**src/rtl/sweep_pkg.sv**
```systemverilog
// sweep_pkg: shared FSM states, signature width, seed and MISR taps for truth_table_sweeper
package sweep_pkg;
    typedef enum logic [1:0] {IDLE, DRIVE, DONE} state_t;
    localparam int SIG_W = 16;
    localparam logic [SIG_W-1:0] SIG_SEED = 16'hFFFF;
    localparam logic [SIG_W-1:0] SIG_TAPS = 16'hB400;
    function automatic logic [SIG_W-1:0] misr_next(input logic [SIG_W-1:0] s, input logic z);
        return {s[SIG_W-2:0], (^(s & SIG_TAPS)) ^ z};
    endfunction
endpackage

```
**src/rtl/sweep_hold_timer.sv**
```systemverilog
// sweep_hold_timer: counts 0..HOLD_CYCLES-1 while enabled; last flags the final hold cycle
module sweep_hold_timer #(
    parameter int HOLD_CYCLES = 10
) (
    input  logic clk,
    input  logic rst_n,
    input  logic clr,
    input  logic en,
    output logic last
);
    localparam int CW = (HOLD_CYCLES > 1) ? $clog2(HOLD_CYCLES) : 1;
    logic [CW-1:0] r_cnt;
    assign last = en && (r_cnt == CW'(HOLD_CYCLES - 1));
    always_ff @(posedge clk or negedge rst_n) begin
        if (!rst_n) r_cnt <= '0;
        else if (clr || last) r_cnt <= '0;
        else if (en) r_cnt <= r_cnt + 1'b1;
    end
endmodule

```
**src/rtl/truth_table_sweeper.sv**
```systemverilog
// truth_table_sweeper: exhaustive ascending sweep of a combinational DUT against EXP_TABLE;
// define SWEEP_SIGNATURE_EN to build the 16-bit MISR signature.
module truth_table_sweeper
    import sweep_pkg::*;
#(
    parameter int N_IN = 3,
    parameter int HOLD_CYCLES = 10,
    parameter logic [(1<<N_IN)-1:0] EXP_TABLE = 8'b1110_1000
) (
    input  logic             clk,
    input  logic             rst_n,
    input  logic             start,
    output logic [N_IN-1:0]  pattern,
    input  logic             z_in,
    output logic             busy,
    output logic             done,
    output logic             pass,
    output logic [N_IN:0]    err_count,
    output logic [N_IN-1:0]  first_fail_idx,
    output logic [SIG_W-1:0] signature
);
    localparam logic [N_IN:0] IDX_LAST = (N_IN+1)'((1 << N_IN) - 1);
    state_t r_state, w_state_nxt;
    logic [N_IN:0] r_idx, r_err, w_err_nxt;
    logic [N_IN-1:0] r_ffi;
    logic r_pass, w_go, w_last, w_sample, w_final, w_mis;
    sweep_hold_timer #(.HOLD_CYCLES(HOLD_CYCLES)) u_hold (
        .clk  (clk),
        .rst_n(rst_n),
        .clr  (w_go),
        .en   (busy),
        .last (w_last)
    );
    always_ff @(posedge clk or negedge rst_n) begin
        if (!rst_n) r_state <= IDLE;
        else r_state <= w_state_nxt;
    end
    always_comb begin
        w_go = (r_state == IDLE) && start;
        w_sample = (r_state == DRIVE) && w_last;
        w_final = w_sample && (r_idx == IDX_LAST);
        w_mis = w_sample && (z_in != EXP_TABLE[r_idx[N_IN-1:0]]);
        w_err_nxt = r_err + (N_IN+1)'(w_mis);
        w_state_nxt = w_go ? DRIVE : w_final ? DONE : (r_state == DONE) ? IDLE : r_state;
    end
    always_ff @(posedge clk or negedge rst_n) begin
        if (!rst_n) begin
            r_idx  <= '0;
            r_err  <= '0;
            r_ffi  <= '0;
            r_pass <= 1'b0;
        end else if (w_go) begin
            r_idx  <= '0;
            r_err  <= '0;
            r_ffi  <= '0;
            r_pass <= 1'b0;
        end else if (w_sample) begin
            r_err <= w_err_nxt;
            if (w_mis && r_err == '0) r_ffi <= r_idx[N_IN-1:0];
            r_idx <= w_final ? '0 : r_idx + 1'b1;
            if (w_final) r_pass <= (w_err_nxt == '0);
        end
    end
    assign busy = (r_state == DRIVE);
    assign done = (r_state == DONE);
    assign pattern = r_idx[N_IN-1:0];
    assign pass = r_pass;
    assign err_count = r_err;
    assign first_fail_idx = r_ffi;
`ifdef SWEEP_SIGNATURE_EN
    logic [SIG_W-1:0] r_sig, r_sig_out;
    always_ff @(posedge clk or negedge rst_n) begin
        if (!rst_n) begin
            r_sig     <= '0;
            r_sig_out <= '0;
        end else if (w_go) begin
            r_sig <= SIG_SEED;
        end else if (w_sample) begin
            r_sig <= misr_next(r_sig, z_in);
            if (w_final) r_sig_out <= misr_next(r_sig, z_in);
        end
    end
    assign signature = r_sig_out;
`else
    assign signature = '0;
`endif
endmodule

```
**config.mk**
```make
export PLATFORM = asap7
export DESIGN_NAME = truth_table_sweeper
export DESIGN_NICKNAME = d
export VERILOG_FILES = /design/src/rtl/sweep_pkg.sv /design/src/rtl/sweep_hold_timer.sv /design/src/rtl/truth_table_sweeper.sv
export SDC_FILE = /design/constraint.sdc
export NUM_CORES = 1
export LEC_CHECK = 0
export BUFFER_PORTS_ARGS = -buffer_cell BUFx3_ASAP7_75t_R
export CORE_MARGIN = 0.75
export CORE_UTILIZATION = 23
export CORNER = BC
export DETAILED_ROUTE_END_ITERATION = 8
export PLACE_DENSITY = 0.49
export RECOVER_POWER = 25
export SYNTH_ARGS = -nofsm -noshare
export SYNTH_HDL_FRONTEND = slang
export SYNTH_SLANG_ARGS = --single-unit
```
**constraint.sdc**
```tcl
# times in ps, capacitances in fF
create_clock -name clk -period 370 [get_ports clk]
set_input_delay 18.5 -clock clk [delete_from_list [all_inputs] [get_ports clk]]
set_output_delay 18.5 -clock clk [all_outputs]
set_load 10 [all_outputs]
```
; Word-level counts from Yosys, hierarchy flattened
; Memory sizes are Yosys's and may differ from the RTL's.
; Cells that the tools add are included.
[word_totals]
reg_bits = 18
romBits = 8
inputBits = 4
out_inout_bits = 29
wordCells = 50
n_memories = 1
[op_classes]
addsub = 3
order_cmp = 1
n_eq_ne = 5
mux = 17
reduce_logical = 17
[memory_table]
columns = name, words, word_bits, read_ports, rd_clocked_by_memory_dff, wr, line
row1 = (no name shown), 8, 1, 1, 0, 0, truth_table_sweeper.sv:42  ; w_mis = w_sample && (z_in != EXP_TABLE[r_idx[N_IN-1:0]]);
[ops]
columns = op, n
row1 = 4-bit 2-to-1 mux, 7
row2 = 3-bit 2-to-1 mux, 3
row3 = 4-bit by 1-bit adder with 4-bit output (second input constant), 2
row4 = 4-bit zero test, 2
row5 = 2-bit nonzero test, 4
row6 = 1-bit logical AND, 6
row7 = 2-bit 2-to-1 mux, 3
row8 = 4-bit by 1-bit adder with 4-bit output, 1
row9 = 4-bit by 3-bit equality test with 1-bit output (second input constant), 1
row10 = 4-bit equality test (second input constant), 1
row11 = 3-bit by 4-bit < comparator with 1-bit output (second input constant), 1
row12 = 1-bit 2-to-1 mux, 4
row13 = 2-bit AND reduction, 2
row14 = 3-bit nonzero test, 1
row15 = 2-bit by 1-bit equality test with 1-bit output (second input constant), 1
row16 = 2-bit equality test (second input constant), 1
row17 = 2-bit zero test, 1
row18 = 1-bit logical OR, 1
row19 = 1-bit != test, 1

; Depth between registers and ports, before layout
; Gate-level depths: netlist of run 1.
[depth]
word_depth = 9
depth_mapped = 6
mapped_depth_nobuf = 4

; By module
; From an unflattened synthesis of run 1, not the netlist that was laid out.
[hier_totals]
hier_cells = 127
hier_area_um2 = 16.271
[modules_own_cells]
columns = mod, n_inst, cells_per_inst, area_per_inst_um2, seq_area_each_um2
row1 = truth_table_sweeper, 1, 102, 12.845, 5.307
row2 = sweep_hold_timer, 1, 25, 3.426, 1.516

; Worst setup path after synthesis of run 1
; No wires, ideal clock.
[synth_timing]
path_type = register -> register
from = register r_state[0]
to = register r_err[1] (netlist: err_count[1])
setup_ps = 14.7
t_arrival_ps = 160.3
required_time_ps = 355.3
setup_slack_ps = 194.9
path_stages_with_launch = 7
period_less_slack_ps = 175.1
cell_sequence = DFFASRHQNx1 > BUFx6f > NOR2x1 > AND5x2 > BUFx4f > AND4x1 > AO31x2
[synth_between]
elab_chain_len = 7
[synth_lines]
columns = element, line
row1 = "start, declared", truth_table_sweeper.sv:23  ; state_t r_state, w_state_nxt;
row2 = "start signal, assigned", truth_table_sweeper.sv:36  ; else r_state <= w_state_nxt;
row3 = 2-bit by 1-bit equality test with 1-bit output, "truth_table_sweeper.sv:40, truth_table_sweeper.sv:64"
row4 = 1-bit logical AND, sweep_hold_timer.sv:13  ; assign last = en && (r_cnt == CW'(HOLD_CYCLES - 1));
row5 = 1-bit logical AND, truth_table_sweeper.sv:40  ; w_sample = (r_state == DRIVE) && w_last;
row6 = 1-bit logical AND, truth_table_sweeper.sv:42
row7 = 4-bit by 1-bit adder with 4-bit output, truth_table_sweeper.sv:43  ; w_err_nxt = r_err + (N_IN+1)'(w_mis);
row8 = 4-bit 2-to-1 mux, truth_table_sweeper.sv:57  ; end else if (w_sample) begin
row9 = 4-bit 2-to-1 mux, truth_table_sweeper.sv:52  ; end else if (w_go) begin
row10 = "end signal, assigned", truth_table_sweeper.sv:58  ; r_err <= w_err_nxt;
row11 = "end, declared", truth_table_sweeper.sv:24  ; logic [N_IN:0] r_idx, r_err, w_err_nxt;
; Parallel ways exist; a longest one is shown, timed or not. The select of a mux whose other input is x is not followed.
; A chain may end at the register's enable or synchronous reset.

; Worst setup path in the final report of run 1
[layout_timing]
from = register r_state[0]
to = register r_pass (netlist: pass)
[layout_between]
elab_chain_len = 9
[layout_lines]
columns = element, line
row1 = 2-bit by 1-bit equality test with 1-bit output, "truth_table_sweeper.sv:40, truth_table_sweeper.sv:64"
row2 = 1-bit logical AND, sweep_hold_timer.sv:13
row3 = 1-bit logical AND, truth_table_sweeper.sv:40
row4 = 1-bit logical AND, truth_table_sweeper.sv:42
row5 = 4-bit by 1-bit adder with 4-bit output, truth_table_sweeper.sv:43
row6 = 4-bit zero test, truth_table_sweeper.sv:61  ; if (w_final) r_pass <= (w_err_nxt == '0);
row7 = 1-bit 2-to-1 mux, truth_table_sweeper.sv:61
row8 = 1-bit 2-to-1 mux, truth_table_sweeper.sv:57
row9 = 1-bit 2-to-1 mux, truth_table_sweeper.sv:52
row10 = "end signal, assigned", truth_table_sweeper.sv:61
row11 = "end, declared", truth_table_sweeper.sv:26  ; logic r_pass, w_go, w_last, w_sample, w_final, w_mis;
; Parallel ways exist; a longest one is shown, timed or not. The select of a mux whose other input is x is not followed.

==> impl.org, run 1 <==
** Synthesis
- Total number of yosys warnings :: 1
- Summing every instance area after synthesis gives 17.5 sq um.
- In the synthesized netlist, the cells that appear most often are INVx1_ASAP7_75t_R (20), BUFx2_ASAP7_75t_R (19), DFFASRHQNx1_ASAP7_75t_R (18).
- Leading register cell type out of synthesis :: DFFASRHQNx1_ASAP7_75t_R
- Cell types with the largest area share after synthesis :: DFFASRHQNx1_ASAP7_75t_R (39%), BUFx2_ASAP7_75t_R (7.9%), AND4x1_ASAP7_75t_R (5.3%)
- Of all flip-flops after synthesis, the portion carrying an async set or reset was 100%.
- Most common cell in the synthesized netlist :: INVx1_ASAP7_75t_R
- After synthesis, the netlist uses 34 different library cells.
- Synthesized instance count :: 129
- The top cell type by area accounts for 39.1% of the synthesized area.
- After synthesis the netlist holds a flip-flop and latch count of 18.
- The biggest area contributor in the post-synthesis netlist is DFFASRHQNx1_ASAP7_75t_R.
- Each instance of the synthesized netlist takes up on average 0.135 sq um.
- For this run, the register share of the synthesized area comes to 39.1%.

** Clocking
- Clock sink count :: 18
- In this run the clock root is driven by a BUFx2_ASAP7_75t_R.
- After clock tree synthesis, the clock-pin slew on the worst setup and hold paths is 22 ps.
- The number of gates resized after CTS was 0.
- The clock passes through at most 2 buffers.
- Postcts setup bufs :: 0
- CTS tree :: done
- In this run the number of H-tree levels came out at 1.
- For the worst-skew pair, the clock arrives at the later sink with an insertion delay of 33 ps.
- In this run, CTS created clock tree buffers numbering 3.

** Setup path
- The worst setup path is captured at a flip-flop.
- Maximum fanout encountered on the critical timing path :: 15
- Among cell families on the critical path, the largest total delay comes from simple AND/OR/NAND/NOR gates.
- Number of buffers and inverters on the critical path :: 0
- For the worst setup path, the data arrival time is 210 ps.
- Worst setup SP type :: flip-flop
- For this design, the slowest cell found on the critical path is DFFASRHQNx1_ASAP7_75t_R.
- Walking the worst path, the cells encountered are NOR2x1, AND5x2, AND5x1, AO221x1.
- Largest stage delay, worst path :: 62 ps
- The setup check on the worst reg-to-reg path leaves a slack of 181 ps.
- Worst setup path class :: flip-flop to flip-flop
- Crit path required time :: 391 ps

** Die
- The core region is 75.1 sq um.
- The floorplan step defined a die boundary enclosing 104 sq um.
- During I/O placement, the number of pins put on the boundary was 33.
- The die is 10.2 um wide.
- For this configuration, the core starts out at a cell density of 23.2%.
- Chip height :: 10.2 um
- Std-Cell Rows :: 32

** Detailed routing
- Routed wire length :: 315 um
- After the first detailed-routing iteration, the DRC count stood at 15.
- M2 WL :: 129 um
- Routed wirelength normalized by instance count :: 1.41 um
- Routed length on M3 :: 152 um
- Number of remaining DRC errors :: 0
- Post-DR vias/cell :: 5.30
- Before antenna repair, the detailed router went through 3 iterations.
- Antenna Nets Post-Route :: 0
- Highest metal used :: M5
- Across all layers, the routed design uses 1188 vias.
- Wire segments on M4 add up to 17 um in the final route.

** GRT
- Across every metal layer, demand over resource in global routing totals 3.77%.
- The via count of the first global-routing pass came to 1074.
- Entering global routing, the biggest net connects 19 pins.
- The first global-routing pass estimated 495 um of wire.
- Overall overflow remaining after global route :: 0

** Final layout
- Number of nets in the layout :: 166
- Filler cells :: 386
- Share of cells above drive strength 1 :: 26.9%
- Cells fill 27.5% of the core in the end.
- Area growth from synthesis to final layout :: 18.5%
- The repair_antennas step left the layout with diodes totalling 0.

** STA
- Sum of negative setup slack :: 0 ps
- Endpoints failing setup :: 0
- At the pin with the least slew margin, the transition time is 57.1 ps.
- Final Max Slew Viols :: 0
- The number of hold violations in the final report was 0.
- Measured against its own limit, the worst slew margin works out to 82.2%.
- Across the routed clock network, the largest skew measured is 2.03 ps.
- Timing-limited maximum frequency :: 5280 MHz
- Dividing the final minimum period by the clock period gives 51.2%.
- Min cycle time layout :: 189 ps
- RSZ-0062 raised after global routing :: false

** Job
- Max-cap check violation count :: 0

** Pwr
- Power comes to 0.342 mW.
- VDD IR max :: 0.00153 V
- Clock network fraction of total power :: 9.8%
- For this design the total switching power over the nets is 0.170 mW.
- Fraction of power spent switching nets :: 49.9%
- Share of total power in sequential cells :: 33.3%
- In this run, the combinational gates consume 57.0% of the power.
- Leakage power :: 9.33 nW
- Power Density :: 16500 nW/um^2
- Cell internal power was estimated by the tool at 0.171 mW.

** Run status
- The flow ran to the end, and the final reports show no timing, DRC or antenna violations.

** Hold path
- The worst hold path belongs to the class input pin to async pin.

** Placement
- Placer Congestion :: 0.557
- Buffers placed on the I/O ports in this run total 16.
- Detailed placement finished with a half-perimeter wire length of 252 um.
==> power groups by stage <==
| stage | registers, mW | logic, mW | clock network, mW |
|---|---|---|---|
| floorplan | 0.111 | 0.177 | 0 |
| global placement | 0.115 | 0.195 | 0 |
| detailed placement | 0.115 | 0.195 | 0 |
| CTS | 0.113 | 0.196 | 0.0343 |
| global route | 0.115 | 0.202 | 0.0365 |
| finish | 0.114 | 0.195 | 0.0333 |
==> flip-flops by register name, indices dropped and copies added, names as in the netlist <==
| name | count |
|---|---|
| r_state | 2 |
| u_hold.r_cnt | 4 |
| first_fail_idx | 3 |
| err_count | 4 |
| pass | 1 |
| r_idx | 4 |
==> path summary, 6_finish.rpt <==
check / cells after the start / endpoint / startpoint
setup / recovery: 4 / pass$_DFFE_PN0P_ / r_state[0]$_DFFE_PN0P_
hold reg to reg: 2 / r_idx[3]$_DFFE_PN0P_ / r_idx[3]$_DFFE_PN0P_
setup reg to reg: 4 / pass$_DFFE_PN0P_ / r_state[0]$_DFFE_PN0P_
min in group clk: 3 / r_state[0]$_DFFE_PN0P_ / start
hold / removal: 3 / u_hold.r_cnt[1]$_DFFE_PN0P_ / rst_n
max in group asynchronous: 3 / r_idx[2]$_DFFE_PN0P_ / rst_n
==> placed cells by master (no fill, tap or decap) <==
cell type                 n
NAND3x1_ASAP7_75t_R       1
OAI21x1_ASAP7_75t_R       1
BUFx2_ASAP7_75t_R         6
AND3x1_ASAP7_75t_R        7
AO31x2_ASAP7_75t_R        3
INVx1_ASAP7_75t_R        20
OR5x1_ASAP7_75t_R         1
TIEHIx1_ASAP7_75t_R      18
NAND2x1_ASAP7_75t_R       2
OR4x1_ASAP7_75t_R         3
XNOR2x2_ASAP7_75t_R       3
BUFx3_ASAP7_75t_R        15
AND2x2_ASAP7_75t_R        4
OA211x2_ASAP7_75t_R       2
OR3x1_ASAP7_75t_R         3
NOR2x1_ASAP7_75t_R        6
OA21x2_ASAP7_75t_R        1
AO221x1_ASAP7_75t_R       1
AOI211x1_ASAP7_75t_R      2
DFFASRHQNx1_ASAP7_75t_R  18
OA31x2_ASAP7_75t_R        1
AND5x1_ASAP7_75t_R        1
AND2x4_ASAP7_75t_R        1
AO21x1_ASAP7_75t_R        8
AND5x2_ASAP7_75t_R        1
AND4x1_ASAP7_75t_R        9
TIELOx1_ASAP7_75t_R      16
MAJx2_ASAP7_75t_R         1
AO221x2_ASAP7_75t_R       1
AO211x2_ASAP7_75t_R       1
OR2x2_ASAP7_75t_R         1
AND3x2_ASAP7_75t_R        1
OR3x4_ASAP7_75t_R         1
==> logic make-up after synthesis <==
group,synth area share [%]
AOI/OAI and AO/OA,17.0
other,0.501
adders and majority gates,0.752
and+or+nand+nor,24.6
xor gates and xnor gates,2.76
DFF,39.1
buffers and inverters,15.3
==> timing repair <==
item,4_1_cts,5_1_grt
hold buffers,2,0
setup endpoints to repair,0,0
endpoints found under the hold margin,18,0
==> final cells by class <==
type | instances | area [sq um] | share of cell area [%]
multi-input combinational | 67 | 7.87 | 38.1
inverter | 20 | 0.875 | 4.23
timing repair buffer | 18 | 1.53 | 7.40
tie | 34 | 1.49 | 7.19
clock buffer | 3 | 0.219 | 1.06
sequential | 18 | 6.82 | 33.0
tap | 64 | 1.87 | 9.03
==> stage by stage <==
step	setup slack [ps]	hold slack, ps	std cells	instance area (sq um)
finish	181	12.3	224	20.7
global route	176	12.4	224	20.7
CTS	181	11.9	224	20.7
detailed placement	184	22.2	219	20.3
global placement	185	22.2	219	20.3
floorplan	195	1.60	161	18.9
==> routing by layer <==
layer  vias up  track usage, %
M1         452               -
M2         639            8.27
M3          73            7.68
M4          24           0.762
M5           0            1.63
M6           0               0
M7           -               0
==> worst min-delay path, stage by stage <==
cell	delay, ps
BUFx2_ASAP7_75t_R	10
BUFx2_ASAP7_75t_R	11
BUFx2_ASAP7_75t_R	31
Note: power is estimated with default switching activity, not from simulation.
==> run 2: changes to the inputs <==
--- a/config.mk
+++ b/config.mk
@@ -10,7 +10,7 @@
 export CORE_UTILIZATION = 23
 export CORNER = BC
 export DETAILED_ROUTE_END_ITERATION = 8
-export PLACE_DENSITY = 0.49
+export PLACE_DENSITY = 0.5
 export RECOVER_POWER = 25
 export SYNTH_ARGS = -nofsm -noshare
 export SYNTH_HDL_FRONTEND = slang
==> constraint.sdc (replaced) <==
# times in ps, capacitances in fF
create_clock -name clk -period 155 [get_ports clk]
set_input_delay 7.75 -clock clk [delete_from_list [all_inputs] [get_ports clk]]
set_output_delay 7.75 -clock clk [all_outputs]
set_load 10 [all_outputs]
==> impl.org, run 2 (synthesis results as in run 1) <==
** Hold path
- The min-delay analysis places its worst path in the category input pin to flip-flop.
- The worst hold path begins at start.
- Along the worst hold path, the cell count comes to 3.
- The worst hold path terminates at r_state[0]$_DFFE_PN0P_.

** Detailed routing
- Before antenna repair, the detailed router went through 4 iterations.
- Routed wire length :: 369 um
- Detailed-route via count :: 1366
- Dividing the detail-routed wire length by the instance count gives 1.41 um.
- First-iteration detailed-routing DRC count :: 11
- Dividing the detail-routed via count by the number of cells gives 5.21.
- Once detail routing completed, the nets flagged for antenna violations numbered 0.
- For this run, design rule violations remaining after detail routing come to 0.

** GRT
- Overall overflow remaining after global route :: 0
- Maximum number of pins on one net before global-route repair :: 19
- Global routing used 4.42% of the available tracks across all layers.
- The via count of the first global-routing pass was 1249.
- Wire length of the first global-routing pass :: 570 um

** Clocking
- Clock-pin slew was measured on the worst setup and hold paths at 24 ps.
- In this run the number of H-tree levels came out at 1.
- Counting along the longest clock path gives a buffer depth of 2.
- TritonCTS built the clock tree.
- Counting the buffers created by CTS gives 3.
- The tree is rooted in a BUFx2_ASAP7_75t_R.
- Clk Latency, worst-skew pair :: 34 ps
- The tree built by TritonCTS fans out to 18 sinks.

** Setup path
- Along the worst path, the maximum fanout reaches 8.
- The number of buffers and inverters on the critical path is 2.
- Worst setup path class :: flip-flop to flip-flop
- The endpoint identified for the worst register-to-register timing path is r_idx[1]$_DFFE_PN0P_.
- Critical path's slowest cell :: DFFASRHQNx1_ASAP7_75t_R
- On the worst path, the slowest cell contributes a delay of 48 ps.
- Measured in cells, the most critical reg-to-reg path has a length of 6.
- Cells along the critical path :: BUFx3, NOR2x2, AND5x2, BUFx6f, AO21x1, OA31x2
- Crit path required time :: 176 ps
- Delay-heaviest family, CP :: flip-flops
- Arrival time at the worst endpoint :: 195 ps
- Startpoint of the worst-slack reg-to-reg timing path :: u_hold.r_cnt[3]$_DFFE_PN0P_
- Critical path capture point type :: flip-flop
- Worst setup SP type :: flip-flop
- Worst reg2reg setup slack :: -19 ps

** Pwr
- Cell internal power was estimated by the tool at 0.569 mW.
- Clock network fraction of total power :: 11.0%
- For this design the total switching power over the nets is 0.456 mW.
- Fraction of power spent switching nets :: 44.5%
- Share of total power in sequential cells :: 25.0%
- In this run the power density over the cells is 40900 nW/um^2.
- Across the VDD grid, the largest voltage drop is 0.00688 V.
- Leakage power :: 14.5 nW
- Share of power burned in combinational logic :: 64.0%

** Die
- Once the floorplan was initialized, standard cells occupied 23.2% of the core.
- The floorplan has 32 rows.
- Pin placement for this block handled 33 I/O pins.
- The die is 10.2 um wide.
- The floorplan step set the die height to 10.2 um.
- In this run the standard cell core region covers 75.1 sq um.
- Floorplan die area :: 104 sq um

** Final layout
- In the final layout, the share of cells above drive strength 1 is 43.4%.
- Antenna diode count :: 0
- Number of nets in the layout :: 203
- Compared with the post-synthesis result, the final layout area differs by 43.6%.
- Leaving out fill and tap cells, the most frequent cell in the layout is BUFx3_ASAP7_75t_R.
- Final non-filler cell total :: 262
- In the layout the commonest cells are BUFx3_ASAP7_75t_R (42), DFFASRHQNx1_ASAP7_75t_R (18), TIEHIx1_ASAP7_75t_R (18).
- Filler cells :: 391

** STA
- Post-Route Skew :: 2.70 ps
- Final hold vios :: 0
- Setup slack on the critical path of the routed design comes to -18.8 ps.
- Setup violations remaining at the end of the flow were counted as 15.
- Timing-limited maximum frequency :: 5760 MHz
- Min cycle time layout :: 174 ps
- RSZ-0062 raised after global routing :: true
- Worst slew slack as a fraction of its limit :: 80.9%
- Final Max Slew Viols :: 0
- Slew at the pin with the worst max-slew slack :: 61.2 ps
- Minimum hold slack :: 8.12 ps
- Dividing the final minimum period by the clock period gives 112%.

** Run status
- The run finished, with violations left.
- The checks that failed: setup timing.

** Placement
- Worst setup slack before clock tree synthesis :: -14.7 ps
- Once detailed placement completed, the half-perimeter wirelength came to 275 um.
- Routability-driven placement finished with a final weighted congestion of 0.538.
- Placed insts :: 240
- In this run the tool buffered the top-level ports with 16 buffer cells.

** Job
- Max-cap violations in this run came to 0.
## run 2: cell types whose count changed in the layout (fill, tap and decap cells not counted), sizes merged
cell	previous run	this run
BUF	21	58
XNOR2	3	4
## run 2: layout make-up
class | count | area (sq um) | share of cell area [%]
clock buffer | 4 | 0.394 | 1.57
inverter | 20 | 0.962 | 3.84
multi-input combinational | 68 | 8.28 | 33.0
sequential | 18 | 6.82 | 27.2
tap | 64 | 1.87 | 7.45
tie | 34 | 1.49 | 5.93
timing repair buffer | 54 | 5.25 | 20.9
## run 2: power groups by stage
| stage | Sequential (mW) | Clock (mW) | Combinational, mW |
|---|---|---|---|
| after global routing | 0.260 | 0.119 | 0.678 |
| after floorplan | 0.266 | 0 | 0.427 |
| after CTS | 0.256 | 0.114 | 0.610 |
| final | 0.256 | 0.113 | 0.656 |
| after detailed placement | 0.273 | 0 | 0.540 |
| after global placement | 0.273 | 0 | 0.541 |
## run 2: worst max-delay path by stage
stage                                start  cells past startpoint  slack, ps                            end
5_1_grt        u_hold.r_cnt[3]$_DFFE_PN0P_                      6        -22           r_idx[1]$_DFFE_PN0P_
2_1_floorplan  u_hold.r_cnt[0]$_DFFE_PN0P_                      5        -11       err_count[1]$_DFFE_PN0P_
6_report       u_hold.r_cnt[3]$_DFFE_PN0P_                      6        -19           r_idx[1]$_DFFE_PN0P_
3_5_place_dp   u_hold.r_cnt[3]$_DFFE_PN0P_                      5        -15       err_count[1]$_DFFE_PN0P_
4_1_cts        u_hold.r_cnt[3]$_DFFE_PN0P_                      6        -18           r_idx[1]$_DFFE_PN0P_
3_3_place_gp   u_hold.r_cnt[1]$_DFFE_PN0P_                      5        -15  first_fail_idx[0]$_DFFE_PN0P_
## run 2: layer usage
layer	wire (um)	global-route usage (%)	vias to the layer above
M5	18	2.05	0
M4	27	1.08	25
M6	0	0	0
M2	148	9.99	740
M1	-	-	527
M7	0	0	-
M3	175	8.48	74
## run 2: timing repair
| action | 4_1_cts | 5_1_grt |
|---|---|---|
| cloned | 1 | 0 |
| pin swaps | 15 | 8 |
| resized for setup | 17 | 8 |
| setup buffers | 11 | 4 |
| hold buffers | 3 | 0 |
| hold endpoints to repair | 18 | 0 |
| endpoints found under the setup margin | 18 | 22 |
## run 2: worst register-to-register path, delay by kind of cell, from the launching register on
family | cells | stage delay, ps
flip-flops | 1 | 48
buffers and inverters | 2 | 39
AND/OR/NAND/NOR | 2 | 39
AO/OA/AOI/OAI | 2 | 35
## run 2: metrics by stage
| stage | util, % | total power, mW | cell area (sq um) | TNS [ps] |
|---|---|---|---|---|
| 4_1_cts | 32.6 | 0.980 | 24.5 | -164 |
| 3_3_place_gp | 29.6 | 0.814 | 22.2 | -172 |
| 3_5_place_dp | 29.6 | 0.813 | 22.2 | -165 |
| 6_report | 33.4 | 1.02 | 25.1 | -193 |
| 2_1_floorplan | - | 0.693 | 19.0 | -72.6 |
| 5_1_grt | 33.4 | 1.06 | 25.1 | -248 |
==> run 3: changes to the inputs <==
--- a/config.mk
+++ b/config.mk
@@ -5,7 +5,7 @@
 export SDC_FILE = /design/constraint.sdc
 export NUM_CORES = 1
 export LEC_CHECK = 0
-export BUFFER_PORTS_ARGS = -buffer_cell BUFx3_ASAP7_75t_R
+export BUFFER_PORTS_ARGS = -buffer_cell BUFx2_ASAP7_75t_R
 export CORE_MARGIN = 0.75
 export CORE_UTILIZATION = 23
 export CORNER = BC
==> constraint.sdc (replaced) <==
# times in ps, capacitances in fF
create_clock -name clk -period 155 [get_ports clk]
set_input_delay 23.25 -clock clk [delete_from_list [all_inputs] [get_ports clk]]
set_output_delay 23.25 -clock clk [all_outputs]
set_load 10 [all_outputs]
==> impl.org, run 3 (synthesis results as in run 1) <==
** STA
- Headroom to the max-slew limit came out at 82.3%.
- For the pin with the worst max-slew slack, the measured transition is 56.6 ps.
- Between clock sinks in the finished design, the worst skew comes to 2.27 ps.
- After layout, the minimum clock period comes to 173 ps.
- For this run, the top clock speed supported by timing is 5780 MHz.
- Final setup slack of the worst path :: -18.0 ps
- Endpoints failing setup :: 19
- Final hold vios :: 0
- Setup repair after global routing could not meet its margin everywhere.
- Final worst path period share :: 112%
- Final Max Slew Viols :: 0
- Sum of negative setup slack :: -204 ps

** GRT
- For this run, the total global-route usage over all layers was measured as 4.52%.
- Wire length of the first global-routing pass :: 581 um
- The via count of the first global-routing pass came to 1253.
- Overall overflow remaining after global route :: 0
- Entering global routing, the biggest net connects 19 pins.

** Final layout
- Antenna diode count :: 0
- Fin area :: 25.2 sq um
- Final non-filler cell total :: 264
- Cells fill 33.6% of the core in the end.
- In the layout the commonest cells are BUFx3_ASAP7_75t_R (34), DFFASRHQNx1_ASAP7_75t_R (18), TIEHIx1_ASAP7_75t_R (18).
- Compared with the post-synthesis result, the final layout area differs by 44.6%.
- The library cell used most frequently in the layout, excluding fill and tap cells, is BUFx3_ASAP7_75t_R.
- Number of nets in the layout :: 205
- Share of cells above drive strength 1 :: 43.5%

** Placement
- Port buffer count :: 16
- Routability-driven placement finished with a final weighted congestion of 0.542.
- Area of placed instances :: 22.0 sq um
- Once detailed placement completed, the half-perimeter wirelength came to 271 um.
- Placed insts :: 240

** Job
- Max-cap violations in this run came to 0.

** Clocking
- The clock reaches the later pin of the worst-skew pair after 33 ps.
- Deepest clock path buffer count :: 2
- CTS tree :: done
- Clock sink count :: 18
- Root buffer selected by CTS :: BUFx2_ASAP7_75t_R
- CTS built an H-tree with a depth of 1.
- Counting the buffers created by CTS gives 3.
- After clock tree synthesis, the clock-pin slew on the worst setup and hold paths is 24 ps.

** Hold path
- The path class of the tightest hold or removal check is input pin to async pin.

** Setup path
- The worst setup path is of the flip-flop to flip-flop kind.
- The critical path goes through OR2x2, OR5x1, BUFx3, OR3x1, AO31x2.
- Critical path capture point type :: flip-flop
- The worst setup path is launched from a flip-flop.
- Broken down by cell family, the worst path's largest delay share belongs to simple AND/OR/NAND/NOR gates.
- Largest stage delay, worst path :: 59 ps
- Critical path's slowest cell :: DFFASRHQNx1_ASAP7_75t_R
- At the worst endpoint, the arrival time is 205 ps.
- Of all nets on the critical path, the largest fanout is 6.
- At the worst endpoint, the required time is 187 ps.
- Number of buffers and inverters on the critical path :: 1

** Pwr
- Registers are responsible for 25.1% of the overall power.
- The internal portion of the total power is 0.569 mW.
- In this run, the combinational gates consume 64.0% of the power.
- VDD IR max :: 0.00565 V
- Clock network fraction of total power :: 10.9%
- In this run switching power makes up 44.7% of total power.
- Power Density :: 40800 nW/um^2
- Net switching power :: 0.461 mW
- Summed over all cells, the static leakage comes to 15.3 nW.

** Run status
- Outcome :: complete, but fails checks
- Violated checks :: setup timing

** Detailed routing
- Iteration count of the initial detailed-routing pass :: 2
- Number of remaining DRC errors :: 0
- After detailed routing, the average wire length per cell comes to 1.44 um.
- First-iteration detailed-routing DRC count :: 28
- Dividing the detail-routed via count by the number of cells gives 5.16.
- After detailed routing, the total wire length is 381 um.
- Detailed-route via count :: 1363
- Antenna Nets Post-Route :: 0

** Die
- Width of the chip :: 10.2 um
- Chip height :: 10.2 um
- Area of the core region :: 75.1 sq um
- Std-Cell Rows :: 32
- The die covers 104 sq um.
- Initial standard-cell utilization of the core :: 23.2%
- Ports :: 33
==> run 3: path summary, 6_finish.rpt <==
kind,slack [ps],start,cells after the start,endpoint
worst max register to register,-18,u_hold.r_cnt[3]$_DFFE_PN0P_,5,err_count[1]$_DFFE_PN0P_
worst max-delay path,-18,u_hold.r_cnt[3]$_DFFE_PN0P_,5,err_count[1]$_DFFE_PN0P_
min in group clk,21,start,3,r_state[0]$_DFFE_PN0P_
worst min register to register,48,r_idx[3]$_DFFE_PN0P_,2,r_idx[3]$_DFFE_PN0P_
worst min-delay path,4,rst_n,2,u_hold.r_cnt[0]$_DFFE_PN0P_
max in group asynchronous,138,rst_n,2,r_idx[3]$_DFFE_PN0P_
==> run 3: area by class of cell <==
class	instances	area (sq um)
fill	402	49.9
multi-input combinational	69	8.41
sequential	18	6.82
timing repair buffer	55	5.31
tap	64	1.87
tie	34	1.49
inverter	20	0.948
clock buffer	4	0.394
==> run 3: power groups by stage <==
stage / logic, mW / registers [mW] / clock network (mW)
after floorplan: 0.427 / 0.266 / 0
after global placement: 0.528 / 0.273 / 0
after detailed placement: 0.526 / 0.272 / 0
after CTS: 0.626 / 0.257 / 0.114
after global routing: 0.680 / 0.262 / 0.120
final: 0.659 / 0.259 / 0.112
==> run 3: stage by stage <==
| stage | power, mW | hold WS (ps) | setup WS, ps |
|---|---|---|---|
| global placement | 0.801 | 31.6 | -15.2 |
| finish | 1.03 | 4.25 | -18.0 |
| global route | 1.06 | 4.78 | -21.0 |
| floorplan | 0.693 | 6.35 | -11.2 |
| detailed placement | 0.798 | 32.1 | -13.9 |
| CTS | 0.997 | 5.33 | -16.0 |
==> run 3: what timing repair did <==
item / 4_1_cts / 5_1_grt
resized for setup: 26 / 6
cloned: 1 / 1
pin swaps: 12 / 4
setup endpoints to repair: 25 / 23
hold buffers: 1 / 0
hold endpoints to repair: 18 / 0
setup buffers: 15 / 2
==> run 3: per-layer routing <==
layer	routed length [um]	GRT usage (%)	vias to the layer above
M2	141	9.49	717
M4	33	1.12	24
M5	14	1.80	0
M6	0	0	0
M1	-	-	535
M3	191	9.50	87
M7	0	0	-
